**src/rtl/param_funnel_shifter.sv**
```systemverilog
// param_funnel_shifter: a two-stage pipelined funnel/rotate shifter with
// valid/ready handshakes on both sides.
// Stage 1 captures the operands, the mode and the effective shift amount.
// Stage 2 captures the extracted W-bit window and the clamp flag.
// One log-stage barrel shifter serves all four modes:
//   - Right-hand modes shift the bit-reversed concatenation left.
//   - Rotate modes use {hi,hi} as the concatenation.
module param_funnel_shifter #(
    parameter int W = 10,
    localparam int AW = $clog2(W + 1)
) (
    input  logic          clk,
    input  logic          rst,
    input  logic          in_valid,
    output logic          in_ready,
    input  logic [W-1:0]  hi,
    input  logic [W-1:0]  lo,
    input  logic [AW-1:0] amt,
    input  logic [1:0]    mode,
    output logic          out_valid,
    input  logic          out_ready,
    output logic [W-1:0]  y,
    output logic          ovf
);

    // W always fits in AW bits because 2**AW >= W+1.
    localparam logic [AW-1:0] W_AMT = AW'(W);

    // Funnel modes saturate the amount at W: the window is then entirely one operand.
    function automatic logic [AW-1:0] clamp_amt(input logic [AW-1:0] a);
        return (a > W_AMT) ? W_AMT : a;
    endfunction

    // Rotate modes reduce the amount modulo W.
    // Since 2**(AW-1) <= W, any AW-bit value is below 2W, so one subtract suffices.
    function automatic logic [AW-1:0] wrap_amt(input logic [AW-1:0] a);
        return (a >= W_AMT) ? (a - W_AMT) : a;
    endfunction

    function automatic logic [2*W-1:0] reverse_2w(input logic [2*W-1:0] v);
        logic [2*W-1:0] r;
        for (int k = 0; k < 2 * W; k++) begin
            r[k] = v[2*W-1-k];
        end
        return r;
    endfunction

    // Upper-half window of (c << e), or lower-half window of (c >> e) when right=1.
    // A right shift is done as: reverse, shift left, take upper half, reverse back.
    function automatic logic [W-1:0] window_shift(input logic [2*W-1:0] c,
                                                  input logic [AW-1:0]  e,
                                                  input logic           right);
        logic [2*W-1:0] s;
        logic [W-1:0]   upper;
        logic [W-1:0]   r;
        s = right ? reverse_2w(c) : c;
        for (int k = 0; k < AW; k++) begin
            if (e[k]) begin
                s = s << (1 << k);
            end
        end
        upper = s[2*W-1:W];
        for (int k = 0; k < W; k++) begin
            r[k] = right ? upper[W-1-k] : upper[k];
        end
        return r;
    endfunction

    logic          adv1;
    logic          adv2;

    logic [AW-1:0] eamt_in;
    logic          ovf_in;

    logic          vld_p1_q, vld_p1_d;
    logic [W-1:0]  hi_p1_q, hi_p1_d;
    logic [W-1:0]  lo_p1_q, lo_p1_d;
    logic [1:0]    mode_p1_q, mode_p1_d;
    logic [AW-1:0] eamt_p1_q, eamt_p1_d;
    logic          ovf_p1_q, ovf_p1_d;

    logic [W-1:0]  y_calc;

    logic          vld_p2_q, vld_p2_d;
    logic [W-1:0]  y_p2_q, y_p2_d;
    logic          ovf_p2_q, ovf_p2_d;

    // A stage may load when it is empty or when its contents leave on the same edge.
    // in_ready depends only on register state and out_ready.
    assign adv2     = !vld_p2_q || out_ready;
    assign adv1     = !vld_p1_q || adv2;
    assign in_ready = adv1;

    assign out_valid = vld_p2_q;
    assign y         = y_p2_q;
    assign ovf       = ovf_p2_q;

    // Effective shift amount and clamp flag for the incoming request.
    always_comb begin
        eamt_in = wrap_amt(amt);
        ovf_in  = 1'b0;
        if (!mode[1]) begin
            eamt_in = clamp_amt(amt);
            ovf_in  = (amt > W_AMT);
        end
    end

    // Stage 1 next state: load a request on an input transfer, otherwise hold.
    always_comb begin
        vld_p1_d  = vld_p1_q;
        hi_p1_d   = hi_p1_q;
        lo_p1_d   = lo_p1_q;
        mode_p1_d = mode_p1_q;
        eamt_p1_d = eamt_p1_q;
        ovf_p1_d  = ovf_p1_q;
        if (adv1) begin
            vld_p1_d = in_valid;
            if (in_valid) begin
                hi_p1_d   = hi;
                lo_p1_d   = lo;
                mode_p1_d = mode;
                eamt_p1_d = eamt_in;
                ovf_p1_d  = ovf_in;
            end
        end
    end

    // Window extraction between the stages.
    // Rotates substitute hi for lo in the concatenation.
    always_comb begin
        y_calc = window_shift({hi_p1_q, (mode_p1_q[1] ? hi_p1_q : lo_p1_q)},
                              eamt_p1_q, mode_p1_q[0]);
    end

    // Stage 2 next state.
    // Results are captured only when valid, so y and ovf hold during backpressure and bubbles.
    always_comb begin
        vld_p2_d = vld_p2_q;
        y_p2_d   = y_p2_q;
        ovf_p2_d = ovf_p2_q;
        if (adv2) begin
            vld_p2_d = vld_p1_q;
            if (vld_p1_q) begin
                y_p2_d   = y_calc;
                ovf_p2_d = ovf_p1_q;
            end
        end
    end

    // Pipeline registers. Reset flushes both stages and clears all data.
    always_ff @(posedge clk or posedge rst) begin
        if (rst) begin
            vld_p1_q  <= 1'b0;
            hi_p1_q   <= '0;
            lo_p1_q   <= '0;
            mode_p1_q <= '0;
            eamt_p1_q <= '0;
            ovf_p1_q  <= 1'b0;
            vld_p2_q  <= 1'b0;
            y_p2_q    <= '0;
            ovf_p2_q  <= 1'b0;
        end else begin
            vld_p1_q  <= vld_p1_d;
            hi_p1_q   <= hi_p1_d;
            lo_p1_q   <= lo_p1_d;
            mode_p1_q <= mode_p1_d;
            eamt_p1_q <= eamt_p1_d;
            ovf_p1_q  <= ovf_p1_d;
            vld_p2_q  <= vld_p2_d;
            y_p2_q    <= y_p2_d;
            ovf_p2_q  <= ovf_p2_d;
        end
    end

endmodule

```
**config.mk**
```make
export PLATFORM = ihp-sg13g2
export DESIGN_NAME = param_funnel_shifter
export DESIGN_NICKNAME = d
export VERILOG_FILES = /design/src/rtl/param_funnel_shifter.sv
export SDC_FILE = /design/constraint.sdc
export NUM_CORES = 1
export LEC_CHECK = 0
export BUFFER_PORTS_ARGS = -buffer_cell sg13g2_buf_2
export CAP_MARGIN = 20
export CORE_UTILIZATION = 45
export DETAILED_ROUTE_END_ITERATION = 12
export PLACE_DENSITY = 0.71
export SKIP_CTS_REPAIR_TIMING = 1
export SYNTH_ARGS = -nofsm -noshare
export SYNTH_HDL_FRONTEND = slang
export SYNTH_SLANG_ARGS = --single-unit
```
**constraint.sdc**
```tcl
create_clock -name clk -period 1.9 [get_ports clk]
set_input_delay 0.285 -clock clk [delete_from_list [all_inputs] [get_ports clk]]
set_output_delay 0.285 -clock clk [all_outputs]
set_load 0.005 [all_outputs]
```
# [Yosys cells after proc, flatten, opt, wreduce, memory -nomap -nowiden]
# Index checks and enable logic that the tools add are counted.
[classes] add_sub_neg=1 n_lt_le_gt_ge=2 muxes=20 n_reduce_logical=6
[op_table] cell="$mux 20" count=5
[op_table] cell="$mux 4" count=3
[op_table] cell="$mux 1" count=11
[op_table] cell="$mux 10" count=1
[op_table] cell="$ge 4x4->1 const B" count=1
[op_table] cell="$gt 4x4->1 const B" count=1
[op_table] cell="$reduce_and 2->1" count=2
[op_table] cell="$sub 4x4->4 const B" count=1
[op_table] cell="$logic_not 1->1" count=2
[op_table] cell="$logic_or 1x1->1" count=2
[word_totals] ff_bits=40 in_bits=30

# [Longest topological paths before layout]
# Gate-level depths: netlist (run 1).
[logic_depth] word_depth=7 mapped_depth=8

# [Worst setup path before layout (run 1)]
# No wires, ideal clock.
[synth_timing] path_type="flip-flop to flip-flop" from="register mode_p1_q[1]" to="register y_p2_q[1], in the netlist y[1]" setup_ns=0.122 t_arrival_ns=1.242 path_slack_ns=0.537 path_stages_with_launch=7 path_buffers=1 cell_sequence="dfrbpq_1 > buf_16 > mux2_2 > mux4_1 > mux4_1 > mux4_1 > mux2_1"
[synth_between] elab_chain_len=7
[synth_rtl] element="from (decl)" line="78" source="logic [1:0] mode_p1_q, mode_p1_d;"
[synth_rtl] element="from (signal assigned)" line="166" source="mode_p1_q <= mode_p1_d;"
[synth_rtl] element="$mux 10" line="131" source="y_calc = window_shift({hi_p1_q, (mode_p1_q[1] ? hi_p1_q : lo_p1_q)},"
[synth_rtl] element="$mux 20" line="56" source="s = right ? reverse_2w(c) : c;"
[synth_rtl] element="$mux 20 (4 in a row)" line="58" source="if (e[k]) begin"
[synth_rtl] element="$mux 1" line="64" source="r[k] = right ? upper[W-1-k] : upper[k];"
[synth_rtl] element="to (signal assigned)" line="170" source="y_p2_q <= y_p2_d;"
[synth_rtl] element="to (decl)" line="85" source="logic [W-1:0] y_p2_q, y_p2_d;"
# No other way between the ends.
# A chain may end at the register's enable or synchronous reset.

# [Worst setup path in the final report (run 1)]
[layout_timing] from="register mode_p1_q[1]" to="register y_p2_q[8], in the netlist y[8]"
# The elaborated chain is that of the path after synthesis.

==> reports/summary.md, run 1 <==
• worst-margin pin slew: 0.334 ns
• Max Fanout on Critical Path: 8
• Area growth syn-to-layout: 10.2%
• final routed wire length divided by cell count: 29.9 µm
• Final Cycle Share: 85.5%
• Metal3 wirelength from detailed routing: 3.92 mm
• most common flop cell mapped by yosys: sg13g2_dfrbpq_1
• overall die area: 20,300 µm²
• number of cells produced by synthesis: 241
• maximum operating frequency: 616 MHz
• clock buffer count from CTS: 9
• clock transition at the register clock pins on the worst setup and hold paths after CTS: 0.05 ns
• headroom to the max-slew limit: 86.7%
• number of vias per cell after detailed routing: 7.04
• wire length after detailed routing: 9.19 mm
• Starting DRT DRC Count: 128
• H-tree depth: 3
• largest voltage drop on the vdd net: 4.87 mV
• DP HPWL: 7.32 mm
• fin. max-slew vios: 0
• area of the mapped netlist: 5210 µm²
• total net switching power: 0.000704 W
• number of buffers on the longest clock path: 2
• routability congestion estimate: 0.474
• number of nets in the finished design: 339
• final count of negative-setup-slack endpoints: 0
• port buffer count: 42
• number of unique standard cell types used by synthesis: 29
• number of hold-slack violations in the final timing report: 0
• number of placed instances with taps included: 298
• number of global-route vias before repair: 2,257
• number of ports placed on the die boundary: 43
• synthesized area per cell: 21.6 µm²
• startpoint of the worst hold path: in_valid
• relative contribution of combinational cells to total power: 35.2%
• type of destination of the critical path: flop
• Placeable Area: 11,300 µm²
• min cycle time layout: 1.62 ns
• start-to-end type of the worst setup path: reg -> reg
• floorplan die width: 143 µm
• number of optimization iterations in the first detailed-route pass: 4
• Reg power frac: 52.2%
• most common cell after layout, fill and taps aside: sg13g2_buf_2
• Seq/Total Area, Yosys: 37.6%
• maximum number of pins on one net before global-route repair: 9
• Post-Synthesis Net Count: 271
• RSZ-0062 raised after global routing: no
• Die H: 143 µm
• initial standard-cell utilization of the core: 46.0%
• worst path required time: 2.01 ns
• reg2reg end: y[8]
• total number of placement rows: 28
• global-route wire length before repair: 14.6 mm
• proportion of power drawn by the clock network: 12.6%
• num tapcells: 0
• Net Sw Frac: 25.1%
• global route overflow: 0
• result of the run: finished, final reports clean
• DR WL Metal4: 228 µm
• non-filler instance count after layout: 307
• Detail Route Antenna Nets: 0
• depth of the worst register-to-register path: 6
• fraction of final layout cells with drive strength greater than 1: 22.8%
• overall via count from detail_route: 2,161
• type of the tightest min-delay check: in -> reg
• leakage power total: 381 nW
• Worst Path Arrival: 1.74 ns
• most used cells in the layout excluding fill and tap cells: sg13g2_buf_2, sg13g2_dfrbpq_1, sg13g2_mux2_1
• clock latency on the worst-skew pair: 0.23 ns
• count of state elements after synthesis: 40
• Metal2 Wirelength: 5.04 mm
• Hold Crit Depth: 2
• DRC: 0
• count of antenna diodes in the layout: 0
• clock sinks: 40
• total global-route track usage: 6.44%
• reg-to-reg slack, setup: 0.28 ns
• final setup TNS: 0 ns
• number of warnings issued by yosys: 1
• worst r2r src: mode_p1_q[1]
• worst-case clock skew: 0.00654 ns
• max cap viols: 0
• cell internal pwr: 0.00210 W
• antenna violations before repair: 0
• Critical Path Source Type: flop
• TritonCTS clock tree: done
• Root Buffer Master: sg13g2_buf_4
• max-fanout violation count: 0
• cell area power density: 489 nW/µm²
• Endpoint, Worst Hold: vld_p1_q
synth_stat cells (all sizes together) (2+ instances only):
cell type	n	area, µm²
mux2	47	873
dfrbpq	40	1960
mux4	32	1220
buf	19	254
nand2	17	123
nor3	14	127
inv	12	72.6
nor2	11	79.8
a22oi	10	108
o21ai	10	90.7
nand3	7	63.5
a21oi	4	36.3
nand2b	4	36.3
and2	3	27.2
and3	3	38.1
a221oi	2	29.0
final cells by class:
class,count,area [µm²]
Fill cell,647,5590
Multi-Input combinational cell,170,2920
Sequential cell,40,1960
Timing Repair Buffer,76,653
Clock buffer,9,131
Inverter,12,72.6
routing by layer:
layer | share of wire [%] | GRT usage, %
Metal4 | 2.5 | 0.254
Metal5 | 0 | 0
Metal3 | 43 | 9.67
Metal2 | 55 | 16.7
flip-flops by register name (all words and copies together) (netlist names):
register   cells
hi_p1_q       10
lo_p1_q       10
y             10
eamt_p1_q      4
mode_p1_q      2
out_valid      1
ovf            1
ovf_p1_q       1
vld_p1_q       1
worst max path at each step:
stage | slack, ns | to | start | depth (start not counted)
4_1_cts | 0.28 | y[8] | mode_p1_q[1] | 6
2_1_floorplan | 0.54 | y[1] | mode_p1_q[1] | 6
3_3_place_gp | 0.36 | y[1] | eamt_p1_q[1] | 7
5_1_grt | 0.19 | y[3] | mode_p1_q[1] | 7
3_5_place_dp | 0.30 | y[8] | mode_p1_q[1] | 6
6_report | 0.28 | y[8] | mode_p1_q[1] | 6
power groups by stage:
| stage | clock network, W | registers, W | logic (W) |
|---|---|---|---|
| 2_1_floorplan | 0 | 0.00144 | 0.000772 |
| 3_3_place_gp | 0 | 0.00147 | 0.000963 |
| 3_5_place_dp | 0 | 0.00148 | 0.000985 |
| 4_1_cts | 0.000362 | 0.00147 | 0.000986 |
| 5_1_grt | 0.000397 | 0.00149 | 0.00107 |
| 6_report | 0.000355 | 0.00146 | 0.000988 |
per-stage QoR:
step	util [%]	setup WS (ns)	hold WS [ns]	total power, W	instance area, µm²
after floorplan	-	0.537	0.270	0.00221	5210
after global placement	49.5	0.360	0.277	0.00244	5610
after detailed placement	49.5	0.303	0.276	0.00246	5610
after CTS	50.7	0.281	0.216	0.00282	5740
after global routing	50.7	0.190	0.205	0.00295	5740
final	50.7	0.276	0.222	0.00281	5740
cell families after synthesis:
| family | synth area share [%] |
|---|---|
| AOI/OAI and AO/OA | 5.32 |
| DFF | 37.6 |
| and+or+nand+nor | 10.4 |
| buffers and inverters | 6.27 |
| xor gates and xnor gates | 0.279 |
| muxes | 40.1 |
worst max-delay path: stages, from the launching register on:
cell and delay, ns:
sg13g2_dfrbpq_1 0.30, sg13g2_buf_1 0.17, sg13g2_mux2_2 0.22, sg13g2_mux4_1 0.23, sg13g2_mux4_1 0.26, sg13g2_mux4_1 0.21
sg13g2_mux2_1 0.11
(Power assumes the default switching activity.)
==> inputs of run 2 (changes only) <==
REMOVE_ABC_BUFFERS = 1   (was not set)
==> run 2 against run 1 <==
  * Clock power about the same
  * Maximum frequency rose by 0.80%
  * Cell area down 0.57%
  * Die area unchanged
  * Register-to-register slack about the same
  * Final cell count shrank 1.3%
  * Highest routed layer unchanged
  * Count of clock-buffer cells in the layout unchanged
  * Non-clock buffer count down 4
  * Clock skew up 0.0031 ns
==> reports/summary.md, run 2 (synthesis gave the netlist of run 1 again) <==
• Endpoint, Worst Hold: vld_p1_q
• result of the run: finished, final reports clean
• depth of the worst register-to-register path: 6, unchanged
• number of nets in the finished design: 335, -1.2%
• min cycle time layout: 1.61 ns, -0.0129 ns
• Starting DRT DRC Count: 143, +12%
• number of ports placed on the die boundary: 43, unchanged
• number of vias per cell after detailed routing: 6.86, -2.5%
• Detail Route Antenna Nets: 0, unchanged
• PnR worst setup slack: 0.289 ns, +0.0129 ns
• Area growth syn-to-layout: 9.54%
• TritonCTS clock tree: done
• final setup TNS: 0 ns, unchanged
• start-to-end type of the worst setup path: reg -> reg
• type of the tightest min-delay check: in -> reg
• DRC: 0, unchanged
• port buffer count: 42, unchanged
• overall via count from detail_route: 2,079, -3.8%
• sequential cell area: 1960 µm², unchanged
• most common cell after layout, fill and taps aside: sg13g2_buf_2
• Metal3 wirelength from detailed routing: 3.88 mm, -1.0%
• fill cell count: 650, +0.46%
• clock transition at the register clock pins on the worst setup and hold paths after CTS: 0.05 ns, about the same
• most used cells in the layout excluding fill and tap cells: sg13g2_buf_2, sg13g2_dfrbpq_1, sg13g2_mux2_1
• maximum number of pins on one net before global-route repair: 9, unchanged
• clock buffer count from CTS: 9, unchanged
• headroom to the max-slew limit: 88.0%, +1.3 points
• overall die area: 20,300 µm², unchanged
• Place WS: 0.295 ns, -0.00776 ns
• Final Cycle Share: 84.8%, -0.68 points
• wire length after detailed routing: 9.07 mm, -1.3%
• Root Buffer Master: sg13g2_buf_4
• type of destination of the critical path: flop
• global-route wire length before repair: 14.3 mm, -2.1%
• Metal2 Wirelength: 4.87 mm, -3.4%
• initial standard-cell utilization of the core: 46.0%, unchanged
• antenna violations before repair: 0, unchanged
• number of buffers on the longest clock path: 2, unchanged
• Worst Path Arrival: 1.72 ns, -0.02 ns
• Die H: 143 µm, unchanged
• maximum operating frequency: 621 MHz, +0.80%
• startpoint of the worst hold path: in_valid
• clock latency on the worst-skew pair: 0.24 ns, about the same
• H-tree depth: 3, unchanged
• Hold Slack: 0.208 ns, -0.0131 ns
• largest voltage drop on the vdd net: 4.98 mV, +2.3%
• RSZ-0062 raised after global routing: no
• worst path required time: 2.01 ns, about the same
• floorplan die width: 143 µm, unchanged
• global route overflow: 0, unchanged
• Critical Path Source Type: flop
• Placeable Area: 11,300 µm², unchanged
• fraction of final layout cells with drive strength greater than 1: 22.4%, -0.36 points
• footprint of the multi-input gates: 2920 µm², unchanged
• DP HPWL: 7.30 mm, -0.23%
• num tapcells: 0, unchanged
• max cap viols: 0, unchanged
• max-fanout violation count: 0, unchanged
• final count of negative-setup-slack endpoints: 0, unchanged
• number of global-route vias before repair: 2,230, -1.2%
• worst r2r src: mode_p1_q[1]
• final core area utilization: 50.4%, -0.29 points
• number of optimization iterations in the first detailed-route pass: 4, unchanged
• cell area power density: 489 nW/µm², about the same
• routability congestion estimate: 0.477, +0.51%
• clock sinks: 40, unchanged
• DR WL Metal4: 315 µm, +38%
• Max Fanout on Critical Path: 7, -1
• total global-route track usage: 6.41%, -0.030 points
• reg-to-reg slack, setup: 0.29 ns, about the same
• worst-case clock skew: 0.00963 ns, +0.00309 ns
• reg2reg end: y[1]
• Hold Crit Depth: 2, unchanged
• total number of placement rows: 28, unchanged
• fin. max-slew vios: 0, unchanged
• worst-margin pin slew: 0.302 ns, -0.0319 ns
• number of hold-slack violations in the final timing report: 0, unchanged
• count of antenna diodes in the layout: 0, unchanged
• final routed wire length divided by cell count: 29.9 µm, about the same
• leakage power total: 380 nW, -0.27%
run 2: report_power, final:
group / switching [W] / internal [W]
Sequential: 0.000103 / 0.00136
Combinational: 0.000409 / 0.000562
Clock: 0.000181 / 0.000173
Total: 0.000692 / 0.00210
run 2: cell type report:
class                      instances  share of cell area, %
clock buffer                       9                   2.29
multi-input combinational        170                   51.2
sequential                        40                   34.3
inverter                          12                   1.27
timing repair buffer              72                   10.9
run 2: through the flow:
step / std cells / instance area (µm²) / power [W]
finish: 303 / 5710 / 0.00279
floorplan: 222 / 4960 / 0.00218
CTS: 303 / 5710 / 0.00281
detailed placement: 294 / 5580 / 0.00246
global placement: 294 / 5580 / 0.00243
global route: 303 / 5710 / 0.00295
run 2: critical path, stage by stage, from the launching register on:
cell,delay [ns]
sg13g2_dfrbpq_1,0.27
sg13g2_buf_1,0.18
sg13g2_mux2_2,0.23
sg13g2_mux4_1,0.24
sg13g2_mux4_1,0.25
sg13g2_mux4_1,0.21
sg13g2_mux2_1,0.11
run 2: how the worst max path moves through the flow:
stage / end / cells after the start / slack (ns) / start
2_1_floorplan: y[3] / 6 / 0.15 / mode_p1_q[0]
3_3_place_gp: y[1] / 6 / 0.34 / mode_p1_q[1]
3_5_place_dp: y[1] / 6 / 0.29 / mode_p1_q[1]
4_1_cts: y[4] / 7 / 0.29 / mode_p1_q[1]
5_1_grt: y[1] / 6 / 0.20 / mode_p1_q[1]
6_report: y[1] / 6 / 0.29 / mode_p1_q[1]
run 2: metal layers:
layer	vias up	part of all wire, %	global-route usage (%)
Metal3	50	43	9.89
Metal1	1107	-	-
Metal4	0	3.5	0
Metal2	922	54	16.5
Metal5	-	0	0
==> inputs of run 3 (changes only) <==
clock period = 1.7 ns   (was 1.9 ns; I/O delays follow)
==> run 3 against run 2 <==
  * Count of clock-buffer cells in the layout unchanged
  * Sequential power up 12%
  * Global-route usage down 0.070 points
  * Highest routed layer unchanged
  * Non-clock buffer count up 4
==> reports/summary.md, run 3 (synthesis gave the netlist of run 1 again) <==
• worst-margin pin slew: 0.320 ns, +0.0181 ns
• DRC: 0, unchanged
• relative contribution of combinational cells to total power: 35.0%, +0.2 points
• Area growth syn-to-layout: 10.6%
• global-route wire length before repair: 14.2 mm, -0.76%
• Placeable Area: 11,300 µm², unchanged
• Net Sw Frac: 24.8%, about the same
• final routed wire length divided by cell count: 29.2 µm, -2.5%
• clock latency on the worst-skew pair: 0.23 ns, about the same
• cell internal pwr: 0.00236 W, +12%
• cells along the critical path: buf_1 -> mux2_2 -> mux4_1 -> mux2_1 -> a221oi_1 -> mux4_1 -> o21ai_1
• DP HPWL: 7.27 mm, -0.42%
• total number of placement rows: 28, unchanged
• Place WS: 0.153 ns, -0.142 ns
• clock buffer count from CTS: 9, unchanged
• most used cell, CP: sg13g2_mux4_1
• max cap viols: 0, unchanged
• Metal2 Wirelength: 4.74 mm, -2.8%
• routability congestion estimate: 0.476, -0.13%
• number of buffers on the longest clock path: 2, unchanged
• final non-filler cell area: 5760 µm², +0.92%
• final core area utilization: 50.8%, +0.46 points
• Hold Crit Depth: 2, unchanged
• Root Buffer Master: sg13g2_buf_4
• number of nets in the finished design: 339, +1.2%
• number of vias per cell after detailed routing: 7.01, +2.2%
• type of destination of the critical path: flop
• Max Fanout on Critical Path: 6, -1
• antenna violations before repair: 0, unchanged
• max-fanout violation count: 0, unchanged
• RSZ-0062 raised after global routing: no
• DR WL Metal4: 333 µm, +5.7%
• total net switching power: 0.000776 W, +12%
• TritonCTS clock tree: done
• total placed instance area: 5630 µm², +0.94%
• overall via count from detail_route: 2,152, +3.5%
• number of optimization iterations in the first detailed-route pass: 4, unchanged
• largest voltage drop on the vdd net: 6.85 mV, +38%
• headroom to the max-slew limit: 87.2%, -0.72 points
• count of antenna diodes in the layout: 0, unchanged
• fraction of final layout cells with drive strength greater than 1: 22.5%, +0.033 points
• sequential cell area: 1960 µm², unchanged
• Final Cycle Share: 90.6%, +5.8 points
• floorplan die width: 143 µm, unchanged
• most common cell after layout, fill and taps aside: sg13g2_buf_2
• fill cell count: 625, -3.8%
• number of hold-slack violations in the final timing report: 0, unchanged
• most used cells in the layout excluding fill and tap cells: sg13g2_buf_2, sg13g2_dfrbpq_1, sg13g2_mux2_1
• leakage power total: 385 nW, +1.3%
• cell area power density: 544 nW/µm², +11%
• depth of the worst register-to-register path: 7, +1
• total global-route track usage: 6.34%, -0.070 points
• number of ports placed on the die boundary: 43, unchanged
• fin. max-slew vios: 0, unchanged
• wire length after detailed routing: 8.96 mm, -1.2%
• type of the tightest min-delay check: in -> reg
• result of the run: finished, final reports clean
• Reg power frac: 52.3%, -0.2 points
• highest cell delay on the worst timing path: 0.25 ns, -0.02 ns
• worst path required time: 1.81 ns, -0.20 ns
• top metal layer carrying routed signals: Metal4
• proportion of power drawn by the clock network: 12.7%, about the same
• overall die area: 20,300 µm², unchanged
• final count of negative-setup-slack endpoints: 0, unchanged
• initial standard-cell utilization of the core: 46.0%, unchanged
• worst-case clock skew: 0.00395 ns, -0.00568 ns
• number of global-route vias before repair: 2,202, -1.3%
• port buffer count: 42, unchanged
• Starting DRT DRC Count: 99, -31%
• maximum operating frequency: 649 MHz, +4.6%
• num tapcells: 0, unchanged
• clock transition at the register clock pins on the worst setup and hold paths after CTS: 0.04 ns, about the same
• maximum number of pins on one net before global-route repair: 9, unchanged
• H-tree depth: 3, unchanged
• Die H: 143 µm, unchanged
• global route overflow: 0, unchanged
• clock sinks: 40, unchanged
• min cycle time layout: 1.54 ns, -0.0714 ns
• Crit-path slowest cell: sg13g2_mux2_2
• Metal3 wirelength from detailed routing: 3.89 mm, +0.34%
• PnR worst setup slack: 0.160 ns, -0.129 ns
• start-to-end type of the worst setup path: reg -> reg
• Critical Path Source Type: flop
• Worst Path Arrival: 1.65 ns, -0.07 ns
• Detail Route Antenna Nets: 0, unchanged
• footprint of the multi-input gates: 2920 µm², unchanged
==> run 3: worst paths after layout <==
check	startpoint	endpoint	slack [ns]
setup / recovery	mode_p1_q[1]	y[3]	0.16
hold / removal	in_valid	vld_p1_q	0.18
setup reg to reg	mode_p1_q[1]	y[3]	0.16
hold reg to reg	y[6]	y[6]	0.28
max in group asynchronous	rst	y[8]	0.94
min in group asynchronous	rst	mode_p1_q[1]	0.32
==> run 3: routing by layer <==
layer | global-route usage (%) | vias up
Metal5 | 0 | -
Metal4 | 0.138 | 0
Metal3 | 9.94 | 58
Metal2 | 16.0 | 975
Metal1 | - | 1119
==> run 3: per-stage QoR <==
| step | total power, W | cells | hold slack, ns | setup TNS (ns) |
|---|---|---|---|---|
| 2_1_floorplan | 0.00244 | 222 | 0.270 | -0.192 |
| 3_3_place_gp | 0.00273 | 298 | 0.274 | 0 |
| 3_5_place_dp | 0.00275 | 298 | 0.276 | 0 |
| 4_1_cts | 0.00315 | 307 | 0.173 | 0 |
| 5_1_grt | 0.00330 | 307 | 0.154 | 0 |
| 6_report | 0.00313 | 307 | 0.183 | 0 |
==> run 3: layout make-up <==
| class | instances | share of cell area [%] |
|---|---|---|
| clock buffers | 9 | 2.27 |
| inverters | 12 | 1.26 |
| multi-input cells | 170 | 50.8 |
| flip-flops and latches | 40 | 34.0 |
| repair buffers | 76 | 11.7 |
==> run 3: worst max-delay path: cells and delay by family (launching register included) <==
kind	cells	cell delay, ns
buf+inv	1	0.16
compound gates	2	0.25
mux	4	0.83
flops	1	0.18
==> run 3: power groups by stage <==
stage	combinational (W)	clock, W	sequential (W)
after CTS	0.00110	0.000412	0.00164
after detailed placement	0.00110	0	0.00166
after global placement	0.00108	0	0.00165
after floorplan	0.000768	0	0.00167
after global routing	0.00119	0.000448	0.00166
final	0.00110	0.000398	0.00164
